[src/rtl/bit_recovery_cdr_param.sv]
// Phase-to-bit recovery with clock/data recovery for the FSK/MSK receive chain.
// Bits come from the sign of the wrapped phase increment; timing from a transition-corrected counter.
module bit_recovery_cdr_param #(
    parameter int unsigned PHASE_W    = 6,
    parameter int unsigned OSR        = 8,
    parameter int unsigned TRACK_MODE = 0,
    parameter int unsigned LOCK_BITS  = 8,
    parameter int unsigned MAX_RUN    = 32
) (
    input  logic               clk,
    input  logic               resetn,
    input  logic               clear_i,
    input  logic [PHASE_W-1:0] phase_i,
    input  logic               ph_valid_i,
    output logic               data_en_o,
    output logic               data_o,
    output logic               lock_o
);

    localparam int unsigned CW = $clog2(OSR);
    localparam int unsigned LW = $clog2(LOCK_BITS + 1);
    localparam int unsigned RW = $clog2(MAX_RUN + 1);
    localparam logic [CW-1:0] HALF = CW'(OSR / 2);
    localparam logic [CW-1:0] LAST = CW'(OSR - 1);

    logic [PHASE_W-1:0] phase_prev;
    logic               prev_ok;
    logic               raw;
    logic               raw_d;
    logic [CW-1:0]      cnt;
    logic [LW-1:0]      lock_cnt;
    logic [RW-1:0]      run_cnt;

    logic [PHASE_W-1:0] dphi;
    logic               raw_new;
    logic               trans;
    logic               strobe;
    logic               in_win;
    logic [CW-1:0]      cnt_inc;
    logic [CW-1:0]      cnt_next;

    always_comb begin
        // Modulo-2^PHASE_W subtraction gives the natural wrap of the phase increment.
        dphi    = phase_i - phase_prev;
        raw_new = raw;
        if (dphi != '0) begin
            raw_new = ~dphi[PHASE_W-1];
        end
        trans   = prev_ok && (raw_new != raw_d);
        strobe  = prev_ok && (cnt == HALF);
        in_win  = (cnt == LAST) || (cnt == '0) || (cnt == CW'(1));
        cnt_inc = (cnt == LAST) ? '0 : cnt + CW'(1);

        cnt_next = cnt_inc;
        if (trans) begin
            if (TRACK_MODE == 0) begin
                cnt_next = CW'(1);
            end else if (cnt == '0) begin
                cnt_next = cnt_inc;
            end else if (cnt < HALF) begin
                cnt_next = cnt;
            end else begin
                cnt_next = CW'((int'(cnt) + 2) % int'(OSR));
            end
        end
    end

    always_ff @(posedge clk or negedge resetn) begin
        if (!resetn) begin
            phase_prev <= '0;
            prev_ok    <= 1'b0;
            raw        <= 1'b0;
            raw_d      <= 1'b0;
            cnt        <= '0;
            lock_cnt   <= '0;
            run_cnt    <= '0;
            data_en_o  <= 1'b0;
            data_o     <= 1'b0;
            lock_o     <= 1'b0;
        end else if (clear_i) begin
            phase_prev <= '0;
            prev_ok    <= 1'b0;
            raw        <= 1'b0;
            raw_d      <= 1'b0;
            cnt        <= '0;
            lock_cnt   <= '0;
            run_cnt    <= '0;
            data_en_o  <= 1'b0;
            data_o     <= 1'b0;
            lock_o     <= 1'b0;
        end else begin
            data_en_o <= 1'b0;
            if (ph_valid_i) begin
                phase_prev <= phase_i;
                if (!prev_ok) begin
                    prev_ok <= 1'b1;
                end else begin
                    raw   <= raw_new;
                    raw_d <= raw_new;
                    cnt   <= cnt_next;
                    if (strobe) begin
                        data_en_o <= 1'b1;
                        data_o    <= raw_new;
                    end
                    // A transition always restarts the run length, even on a strobe sample.
                    if (trans) begin
                        run_cnt <= '0;
                        if (in_win) begin
                            if (lock_cnt != LW'(LOCK_BITS)) begin
                                lock_cnt <= lock_cnt + LW'(1);
                            end
                            if (int'(lock_cnt) + 1 >= int'(LOCK_BITS)) begin
                                lock_o <= 1'b1;
                            end
                        end else begin
                            lock_cnt <= '0;
                            lock_o   <= 1'b0;
                        end
                    end else if (strobe) begin
                        if (int'(run_cnt) + 1 >= int'(MAX_RUN)) begin
                            run_cnt  <= RW'(MAX_RUN);
                            lock_cnt <= '0;
                            lock_o   <= 1'b0;
                        end else begin
                            run_cnt <= run_cnt + RW'(1);
                        end
                    end
                end
            end
        end
    end

endmodule

[config.mk]
export PLATFORM = ihp-sg13g2
export DESIGN_NAME = bit_recovery_cdr_param
export DESIGN_NICKNAME = d
export VERILOG_FILES = /design/src/rtl/bit_recovery_cdr_param.sv
export SDC_FILE = /design/constraint.sdc
export NUM_CORES = 1
export LEC_CHECK = 0
export BUFFER_PORTS_ARGS = -buffer_cell sg13g2_buf_4
export CAP_MARGIN = 20
export CELL_PAD_IN_SITES_DETAIL_PLACEMENT = 0
export CELL_PAD_IN_SITES_GLOBAL_PLACEMENT = 1
export CORE_UTILIZATION = 47
export DETAILED_ROUTE_END_ITERATION = 7
export PLACE_DENSITY = 0.91
export SYNTH_ARGS = -nofsm -noshare
export SYNTH_HDL_FRONTEND = slang
export SYNTH_SLANG_ARGS = --single-unit
[constraint.sdc]
create_clock -name clk -period 1.5 [get_ports clk]
set_input_delay 0.075 -clock clk [delete_from_list [all_inputs] [get_ports clk]]
set_output_delay 0.075 -clock clk [all_outputs]
set_load 0.005 [all_outputs]
==> metrics.yaml, run 1 <==
outcome: "complete, no violations"
setup_viol_count_final: 0
drc: 0
worstPathRequired_ns: 1.56
post_synth_instance_area_sq_um: 2630
synth-compound-area-share_pct: 16.3
seq_area_frac_synth_pct: 44.6
tritoncts: "built"
numCtsBuffers: 5
synth.largest_area_cell: "dfrbpq_1"
num-nets-final: 224
grt_pass1_wl_um: 7240
clock-sinks: 24
worst_pin_slew_ns: 0.261
post_synth.cell_area_avg_sq_um: 14.6
synth_top_area_share_pct: 44.6
multi_input_comb_area_sq_um: 1350
worst_setup_hold_path_clk_slew_ns: 0.05
max-clock-path-buffers: 2
tap-cell-count: 0
ff2ff_setup_slack_ns: 0.07
main_combinational_cell_family_by_area_after_synthesis: "simple AND/OR/NAND/NOR gates"
area_growth_pct: 13.6
holdCritPathClass: "in2reg"
worstPathMaxFanout: 7
clk_root_buffer_cell: "buf_4"
synth.net_count: 190
placement_rows: 19
num-fill-cells: 320
fanout_violations: 0
worst_hold_margin_ns: 0.0586
synth_most_common_cell: "dfrbpq_1"
clock_skew_ns: 0.00795
drive_above_1_share_pct: 12.7
floorplan.io_pins: 13
worst_skew_pair.late_latency_ns: 0.20
diodes: 0
post_placement_cell_area_sq_um: 2850
htree_num_levels: 2
placement.io_buffers: 12
globalRoute.totalOverflow: 0
track_usage_pct: 5.34
synthesis.instances: 180
synth.mux.area_fraction_pct: 0
vias_per_cell: 6.31
avgRoutedWirePerCell_um: 20.9
r2r_start: "phase_prev[2]"
critical_path.reg2reg.endpoint: "lock_cnt[1]"
dr_total_vias: 1337
startpoint_type: "flop"
die_h_um: 110
timing.setup.tns_ns: 0
static_leakage_nw: 156
final_antenna_net_count: 0
dp.final_hpwl_um: 3340
cp.arrival_ns: 1.49
initial_utilization_pct: 49.3
critical_path.startpoint: "phase_prev[2]"
grt_antenna_before_repair: 0
ir_drop_mv: 5.11
path_depth_of_the_worst_reg2reg_path: 9
synthSimpleGateAreaFrac_pct: 30.6
final_period_util_pct: 95.4
routabilityCongestion: 0.452
stdcell_area_sq_um: 2990
fp.dieArea_sq_um: 12100
drt_pre_antenna_iters: 4
grt_pass1_vias: 1235
synth_commonest_cells: "24 x dfrbpq_1, 18 x nand2_1, 17 x nand2b_1, 16 x a21oi_1, 14 x nor2_1"
worst_hold_startpoint: "phase_i[3]"
grt_max_degree: 9
post_layout_nonfiller_instances: 212
worstSetupPathType: "reg2reg"
maxSlewViolCount: 0
synthTopCellsByArea: "dfrbpq_1 45%, nand2b_1 5.9%, a21oi_1 5.5%"
dpl.cell_count: 199
maxCapViolations: 0
iter_0_drt_violations: 116
design_power_total_mw: 1.30
postSynth.topFlopCell: "dfrbpq_1"
core_area_sq_um: 5340
yosys.area_share.xor_xnor_pct: 4.41
ys_seq_elements: 24
synth_warnings: 1
power-per-cell-area_nw_per_um2: 433
drt-total-wl_um: 4440
endpoint_kind: "flop"
critical_path.endpoint: "lock_cnt[1]"
slew_headroom_pct: 89.6
cts_hold_buffers: 0
synth.lib_cells_used.distinct: 29
seq_area_sq_um: 1180
max_clock_freq_ghz: 0.699
final_hold_viol_count: 0
floorplan.die.width_um: 110
final.min_clock_period_ns: 1.43
cell type report:
type | count | area share (%)
clock buffers | 5 | 2.42
inverters | 10 | 1.82
multi-input cells | 140 | 45.2
flip-flops and latches | 24 | 39.5
repair buffers | 33 | 11.0
worst min path at each step:
stage	end	depth (start not counted)
finish	phase_prev[3]	3
global route	phase_prev[1]	3
CTS	phase_prev[1]	3
detailed placement	phase_prev[1]	3
global placement	phase_prev[3]	3
floorplan	phase_prev[1]	1
flip-flops by register name (all words and copies together), names as in the netlist:
register    flops
prev_ok         1
raw_d           1
cnt             3
data_o          1
lock_cnt        4
data_en_o       1
run_cnt         6
lock_o          1
phase_prev      6
cells in the final DEF (no fill, tap or decap), drive strengths merged:
master / count
nand3b: 1
a21o: 5
and4: 2
inv: 10
nor2b: 7
and2: 6
dfrbpq: 24
o21ai: 12
a221oi: 4
nor3: 8
nor4: 3
buf: 38
xor2: 5
xnor2: 3
nor2: 14
nand2: 19
nand3: 4
and3: 1
or2: 4
a21oi: 16
or4: 1
nand4: 1
nand2b: 17
a22oi: 5
or3: 2
metrics by stage:
step                      worst slack, ns  util [%]
after detailed placement          -0.0135      53.3
after global routing              -0.0194      56.0
after floorplan                     0.125         -
after global placement             0.0597      53.3
after CTS                          0.0229      54.8
final                              0.0689      56.0
routing by layer:
layer	vias to the layer above	GRT usage [%]	wire length (um)
Metal3	41	7.49	1790
Metal5	-	0	13
Metal2	589	14.9	2460
Metal1	704	-	-
Metal4	3	0	180
kinds of logic after synthesis:
| family | count (synthesis) |
|---|---|
| and+or+nand+nor | 90 |
| DFF | 24 |
| buffers and inverters | 16 |
| xor gates and xnor gates | 8 |
| AOI/OAI and AO/OA | 42 |
where the power goes:
| part | internal, mW | switching (mW) | total [mW] |
|---|---|---|---|
| clock | 0.123 | 0.142 | 0.265 |
| combinational | 0.0627 | 0.0755 | 0.138 |
| sequential | 0.884 | 0.0102 | 0.894 |
| total | 1.07 | 0.228 | 1.30 |
critical path, stage by stage, from the launching register on:
cell and delay (ns):
dfrbpq_2 0.21, nand2b_1 0.10, and2_1 0.11, a221oi_1 0.15, buf_2 0.14, a221oi_1 0.10
a221oi_1 0.15, buf_2 0.14, nand2_2 0.09, o21ai_1 0.11
timing repair:
item | 4_1_cts | 5_1_grt
resized for setup | 2 | 5
endpoints found under the setup margin | 4 | 5
setup buffers | 0 | 8
pin swaps | 0 | 7
gates cloned | 0 | 0
(Power assumes the default switching activity.)
==> run 2, diff against run 1 <==
==> constraint.sdc (replaced) <==
create_clock -name clk -period 1.5 [get_ports clk]
set_input_delay 0.3 -clock clk [delete_from_list [all_inputs] [get_ports clk]]
set_output_delay 0.3 -clock clk [all_outputs]
set_load 0.005 [all_outputs]
==> metrics.yaml, run 2 (synthesis gave the netlist of run 1 again) <==
num-nets-final: 235  # was 224
vias_per_cell: 5.96  # was 6.31
max-clock-path-buffers: 2  # unchanged
p_sw_mw: 0.228  # about the same
ff2ff_setup_slack_ns: 0.05  # was 0.07 ns
placement_rows: 19  # unchanged
clk_root_buffer_cell: "buf_4"  # unchanged
tritoncts: "built"  # unchanged
pwr-share-seq_pct: 68.6  # was 68.9%
drive_above_1_share_pct: 14.8  # was 12.7%
clock_skew_ns: 0.00358  # was 0.00795 ns
cts_hold_buffers: 0  # unchanged
worst_pin_slew_ns: 0.244  # was 0.261 ns
final_antenna_net_count: 0  # unchanged
final.min_clock_period_ns: 1.45  # was 1.43 ns
grt_antenna_before_repair: 0  # unchanged
grt_max_degree: 9  # unchanged
timing.hold.worst_endpoint: "phase_prev[1]"  # was phase_prev[3]
track_usage_pct: 5.91  # was 5.34%
core_area_sq_um: 5340  # unchanged
reg.largest.list: "phase_prev: 6 flops, run_cnt: 6 flops, lock_cnt: 4 flops"  # unchanged
rsz0062_at_grt: "yes"
worst_hold_startpoint: "phase_i[1]"  # was phase_i[3]
final_hold_viol_count: 0  # unchanged
timing.setup.tns_ns: 0  # unchanged
fp.dieArea_sq_um: 12100  # unchanged
worst_setup_hold_path_clk_slew_ns: 0.05  # about the same
drt-total-wl_um: 4690  # was 4440 um
clock-sinks: 24  # unchanged
num-fill-cells: 309  # was 320
worstPathRequired_ns: 1.56  # about the same
final_core_utilization_pct: 58.0  # was 56.0%
timing.hold.worst_path_depth: 3  # unchanged
iter_0_drt_violations: 142  # was 116
numCtsBuffers: 5  # unchanged
r2r_start: "phase_prev[0]"  # was phase_prev[2]
most_frequent_standard_cell_in_the_layout_excluding_fill_and_tap_cells: "buf_1"  # was dfrbpq_1
floorplan.io_pins: 13  # unchanged
holdCritPathClass: "in2reg"  # unchanged
static_leakage_nw: 153  # was 156 nW
endpoint_kind: "flop"  # unchanged
multi_input_comb_area_sq_um: 1370  # was 1350 sq um
max_clock_freq_ghz: 0.689  # was 0.699 GHz
startpoint_type: "flop"  # unchanged
area_growth_pct: 17.6  # was 13.6%
setup_viol_count_final: 0  # unchanged
tap-cell-count: 0  # unchanged
drc: 0  # unchanged
power-per-cell-area_nw_per_um2: 421  # was 433 nW/um^2
die_h_um: 110  # unchanged
p_int_mw: 1.08  # was 1.07 mW
netSwitchingFraction_pct: 17.4  # was 17.6%
p_clk_share_pct: 19.8  # was 20.5%
routabilityCongestion: 0.454  # was 0.452
ir_drop_mv: 2.80  # was 5.11 mV
layout.cells.most_common_list: "27 x buf_1, 20 x dfrbpq_1, 18 x nand2_1"  # was 20 x dfrbpq_1, 19 x buf_1, 18 x nand2_1
maxCapViolations: 0  # unchanged
globalRoute.totalOverflow: 0  # unchanged
pre_cts_slack_ns: -0.114  # was -0.0135 ns
slew_headroom_pct: 90.3  # was 89.6%
drt_pre_antenna_iters: 4  # unchanged
diodes: 0  # unchanged
final_period_util_pct: 96.8  # was 95.4%
grt_pass1_wl_um: 8010  # was 7240 um
seq_area_sq_um: 1180  # unchanged
htree_num_levels: 2  # unchanged
p_comb_share_pct: 11.5  # was 10.7%
worstSetupPathType: "reg2reg"  # unchanged
maxSlewViolCount: 0  # unchanged
cp.arrival_ns: 1.52  # was 1.49 ns
dr_total_vias: 1329  # was 1,337
worstPathMaxFanout: 5  # was 7
path_depth_of_the_worst_reg2reg_path: 9  # unchanged
fanout_violations: 0  # unchanged
outcome: "complete, no violations"  # unchanged
worst_skew_pair.late_latency_ns: 0.20  # about the same
timing.final.ws_setup_ns: 0.0476  # was 0.0689 ns
avgRoutedWirePerCell_um: 21.0  # was 20.9 um
floorplan.die.width_um: 110  # unchanged
placement.io_buffers: 12  # unchanged
dp.final_hpwl_um: 3600  # was 3340 um
initial_utilization_pct: 49.3  # unchanged
grt_pass1_vias: 1379  # was 1,235
critical_path.reg2reg.endpoint: "lock_cnt[0]"  # was lock_cnt[1]
design_power_total_mw: 1.30  # about the same
[run 2: layout make-up]
cell class,count,share of cell area [%]
inverter,10,1.76
timing repair buffer,44,13.4
sequential,24,38.2
clock buffer,5,2.34
multi-input combinational,140,44.3
[run 2: worst max path at each step]
| stage | depth (start not counted) | startpoint | endpoint |
|---|---|---|---|
| after floorplan | 8 | phase_i[3] | lock_cnt[0] |
| after global placement | 10 | phase_i[0] | lock_cnt[3] |
| after detailed placement | 9 | phase_i[2] | lock_cnt[0] |
| after CTS | 9 | phase_prev[2] | lock_cnt[0] |
| after global routing | 9 | phase_prev[0] | lock_cnt[3] |
| final | 9 | phase_prev[0] | lock_cnt[0] |
[run 2: power by group through the flow]
stage	Combinational (mW)	Clock (mW)	Sequential, mW
6_report	0.151	0.259	0.895
5_1_grt	0.169	0.292	0.895
4_1_cts	0.143	0.265	0.893
3_5_place_dp	0.142	0	0.904
3_3_place_gp	0.137	0	0.903
2_1_floorplan	0.0836	0	0.903
[run 2: through the flow]
step                std cells  hold slack (ns)  area [sq um]
global route              223            0.284          3100
detailed placement        214            0.281          2970
floorplan                 180            0.269          2630
global placement          214            0.279          2970
CTS                       219            0.280          3040
finish                    223            0.287          3100
[run 2: worst max-delay path, stage by stage (launching register included)]
cell,delay (ns)
dfrbpq_2,0.21
nand2b_1,0.08
a21o_1,0.13
a221oi_1,0.19
buf_2,0.14
a221oi_1,0.08
a221oi_1,0.16
buf_2,0.14
nand2_2,0.09
o21ai_1,0.11
[run 2: timing repair]
item | 4_1_cts | 5_1_grt
setup buffers | 0 | 4
setup endpoints to repair | 0 | 13
resized for setup | 0 | 8
[run 2: metal layers]
| metal | vias up | track usage [%] | wire length [um] |
|---|---|---|---|
| Metal5 | - | 0 | 0 |
| Metal4 | 0 | 0 | 108 |
| Metal3 | 25 | 8.55 | 1910 |
| Metal2 | 581 | 16.1 | 2670 |
| Metal1 | 723 | - | - |
==> run 3, diff against run 2 <==
- MAX_ROUTING_LAYER: default -> Metal4
==> metrics.yaml, run 3 (synthesis gave the netlist of run 1 again) <==
outcome: "complete, no violations"  # unchanged
worst_setup_hold_path_clk_slew_ns: 0.04  # was 0.05 ns
slew_headroom_pct: 90.3  # about the same
tap-cell-count: 0  # unchanged
post_layout_nonfiller_instances: 223  # unchanged
dpl.cell_count: 214  # unchanged
critical_path.reg2reg.endpoint: "lock_cnt[0]"  # unchanged
design_power_total_mw: 1.30  # about the same
fp.dieArea_sq_um: 12100  # unchanged
critPathMaxStageDelay_ns: 0.21  # about the same
maxCapViolations: 0  # unchanged
p_int_mw: 1.08  # about the same
metal4_wirelength_um: 140  # was 108 um
ir_drop_mv: 2.80  # about the same
ff2ff_setup_slack_ns: 0.07  # was 0.05 ns
floorplan.die.width_um: 110  # unchanged
cp.arrival_ns: 1.50  # was 1.52 ns
final_antenna_net_count: 0  # unchanged
initial_utilization_pct: 49.3  # unchanged
worst-path-buf-inv: 2  # unchanged
globalRoute.totalOverflow: 0  # unchanged
diodes: 0  # unchanged
numCtsBuffers: 5  # unchanged
clock-sinks: 24  # unchanged
static_leakage_nw: 153  # unchanged
cts_hold_buffers: 0  # unchanged
worst_skew_pair.late_latency_ns: 0.19  # was 0.20 ns
pwr-share-seq_pct: 68.8  # was 68.6%
p_clk_share_pct: 19.7  # was 19.8%
endpoint_kind: "flop"  # unchanged
num-nets-final: 235  # unchanged
path_depth_of_the_worst_reg2reg_path: 9  # unchanged
worstPathRequired_ns: 1.56  # about the same
most_frequent_standard_cell_in_the_layout_excluding_fill_and_tap_cells: "buf_1"  # unchanged
routabilityCongestion: 0.559  # was 0.454
layout.cells.most_common_list: "27 x buf_1, 20 x dfrbpq_1, 18 x nand2_1"  # unchanged
reg.largest.list: "phase_prev: 6 flops, run_cnt: 6 flops, lock_cnt: 4 flops"  # unchanged
worstPathMaxFanout: 5  # unchanged
vias_per_cell: 5.91  # was 5.96
grt_antenna_before_repair: 0  # unchanged
core_area_sq_um: 5340  # unchanged
iter_0_drt_violations: 99  # was 142
htree_num_levels: 2  # unchanged
netSwitchingFraction_pct: 17.3  # was 17.4%
clk_root_buffer_cell: "buf_4"  # unchanged
avgRoutedWirePerCell_um: 20.9  # was 21.0 um
critical_path.endpoint: "lock_cnt[0]"  # unchanged
cp_top_family: "compound AO/OA/AOI/OAI gates"  # unchanged
detailroute.wirelength.metal3_um: 1900  # was 1910 um
clock_skew_ns: 0.00279  # was 0.00358 ns
drive_above_1_share_pct: 14.8  # unchanged
floorplan.io_pins: 13  # unchanged
grt_pass1_wl_um: 8030  # was 8010 um
max_clock_freq_ghz: 0.697  # was 0.689 GHz
worst_pin_slew_ns: 0.244  # about the same
p_sw_mw: 0.225  # was 0.228 mW
fanout_violations: 0  # unchanged
worstSetupPathType: "reg2reg"  # unchanged
grt_max_degree: 9  # unchanged
final.min_clock_period_ns: 1.43  # was 1.45 ns
drc: 0  # unchanged
r2r_start: "phase_prev[0]"  # unchanged
cpMaxStageDelayCell: "dfrbpq_2"  # unchanged
final_hold_viol_count: 0  # unchanged
critical_path.startpoint: "phase_prev[0]"  # unchanged
crit_chain: "nand2b_1 -> a21o_1 -> a221oi_1 -> buf_2 -> a221oi_1 -> a221oi_1 -> buf_2 -> nand2_2 -> o21ai_1"  # unchanged
dr_total_vias: 1319  # was 1,329
tritoncts: "built"  # unchanged
die_h_um: 110  # unchanged
maxSlewViolCount: 0  # unchanged
power-per-cell-area_nw_per_um2: 420  # was 421 nW/um^2
drt_metal2_wl_um: 2620  # was 2670 um
p_comb_share_pct: 11.5  # about the same
path_depth: 9  # unchanged
max-clock-path-buffers: 2  # unchanged
startpoint_type: "flop"  # unchanged
drt-total-wl_um: 4660  # was 4690 um
holdCritPathClass: "reg2reg"  # was in2reg
setup_viol_count_final: 0  # unchanged
final_period_util_pct: 95.6  # was 96.8%
placement.io_buffers: 12  # unchanged
track_usage_pct: 8.24  # was 5.91%
rsz0062_at_grt: "yes"  # unchanged
drt_pre_antenna_iters: 4  # unchanged
dp.final_hpwl_um: 3600  # unchanged
timing.hold.worst_path_depth: 2  # was 3
worst_path_most_repeated_cell: "a221oi_1"  # unchanged
final_core_utilization_pct: 58.0  # unchanged
area_growth_pct: 17.6  # unchanged
grt_pass1_vias: 1390  # was 1,379
placement_rows: 19  # unchanged
-- run 3: cell counts in the layout (fill, tap and decap cells not counted) --
Identical to the previous run, type by type.
-- run 3: worst register-to-register path, stage delays in order, from the launching register on --
cell	delay, ns
dfrbpq_2	0.21
nand2b_1	0.07
a21o_1	0.13
a221oi_1	0.18
buf_2	0.14
a221oi_1	0.08
a221oi_1	0.16
buf_2	0.13
nand2_2	0.09
o21ai_1	0.10
-- run 3: final cells by class --
type / count / area, sq um
clock buffer: 5 / 72.6
multi-input combinational: 140 / 1370
inverter: 10 / 54.4
sequential: 24 / 1180
fill: 309 / 2240
timing repair buffer: 44 / 415
-- run 3: metrics by stage --
step	setup TNS (ns)	setup WS, ns	instance area [sq um]	hold slack (ns)
2_1_floorplan	0	0.00357	2630	0.269
4_1_cts	0	0.0159	3040	0.280
3_5_place_dp	-0.809	-0.114	2970	0.281
6_report	0	0.0654	3100	0.289
5_1_grt	-0.207	-0.0640	3100	0.284
3_3_place_gp	-0.307	-0.0473	2970	0.279
-- run 3: per-layer routing --
metal / GRT usage [%] / part of all wire [%]
Metal2: 16.5 / 56
Metal3: 8.25 / 41
Metal4: 0 / 3.0
Metal5: - / 0
-- run 3: how the worst min path moves through the flow --
stage / start / end
floorplan: lock_o / lock_o
global placement: run_cnt[4] / run_cnt[4]
detailed placement: lock_o / lock_o
CTS: phase_i[1] / phase_prev[1]
global route: resetn / run_cnt[3]
finish: lock_o / lock_o
-- run 3: what timing repair did --
item / 4_1_cts / 5_1_grt
gates resized for setup: 0 / 8
endpoints found under the setup margin: 0 / 11
setup buffers: 0 / 4
-- run 3: power by group through the flow --
stage | clock network (mW) | registers (mW) | logic [mW]
2_1_floorplan | 0 | 0.903 | 0.0836
3_3_place_gp | 0 | 0.903 | 0.137
3_5_place_dp | 0 | 0.904 | 0.142
4_1_cts | 0.265 | 0.893 | 0.143
5_1_grt | 0.290 | 0.895 | 0.169
6_report | 0.257 | 0.895 | 0.150
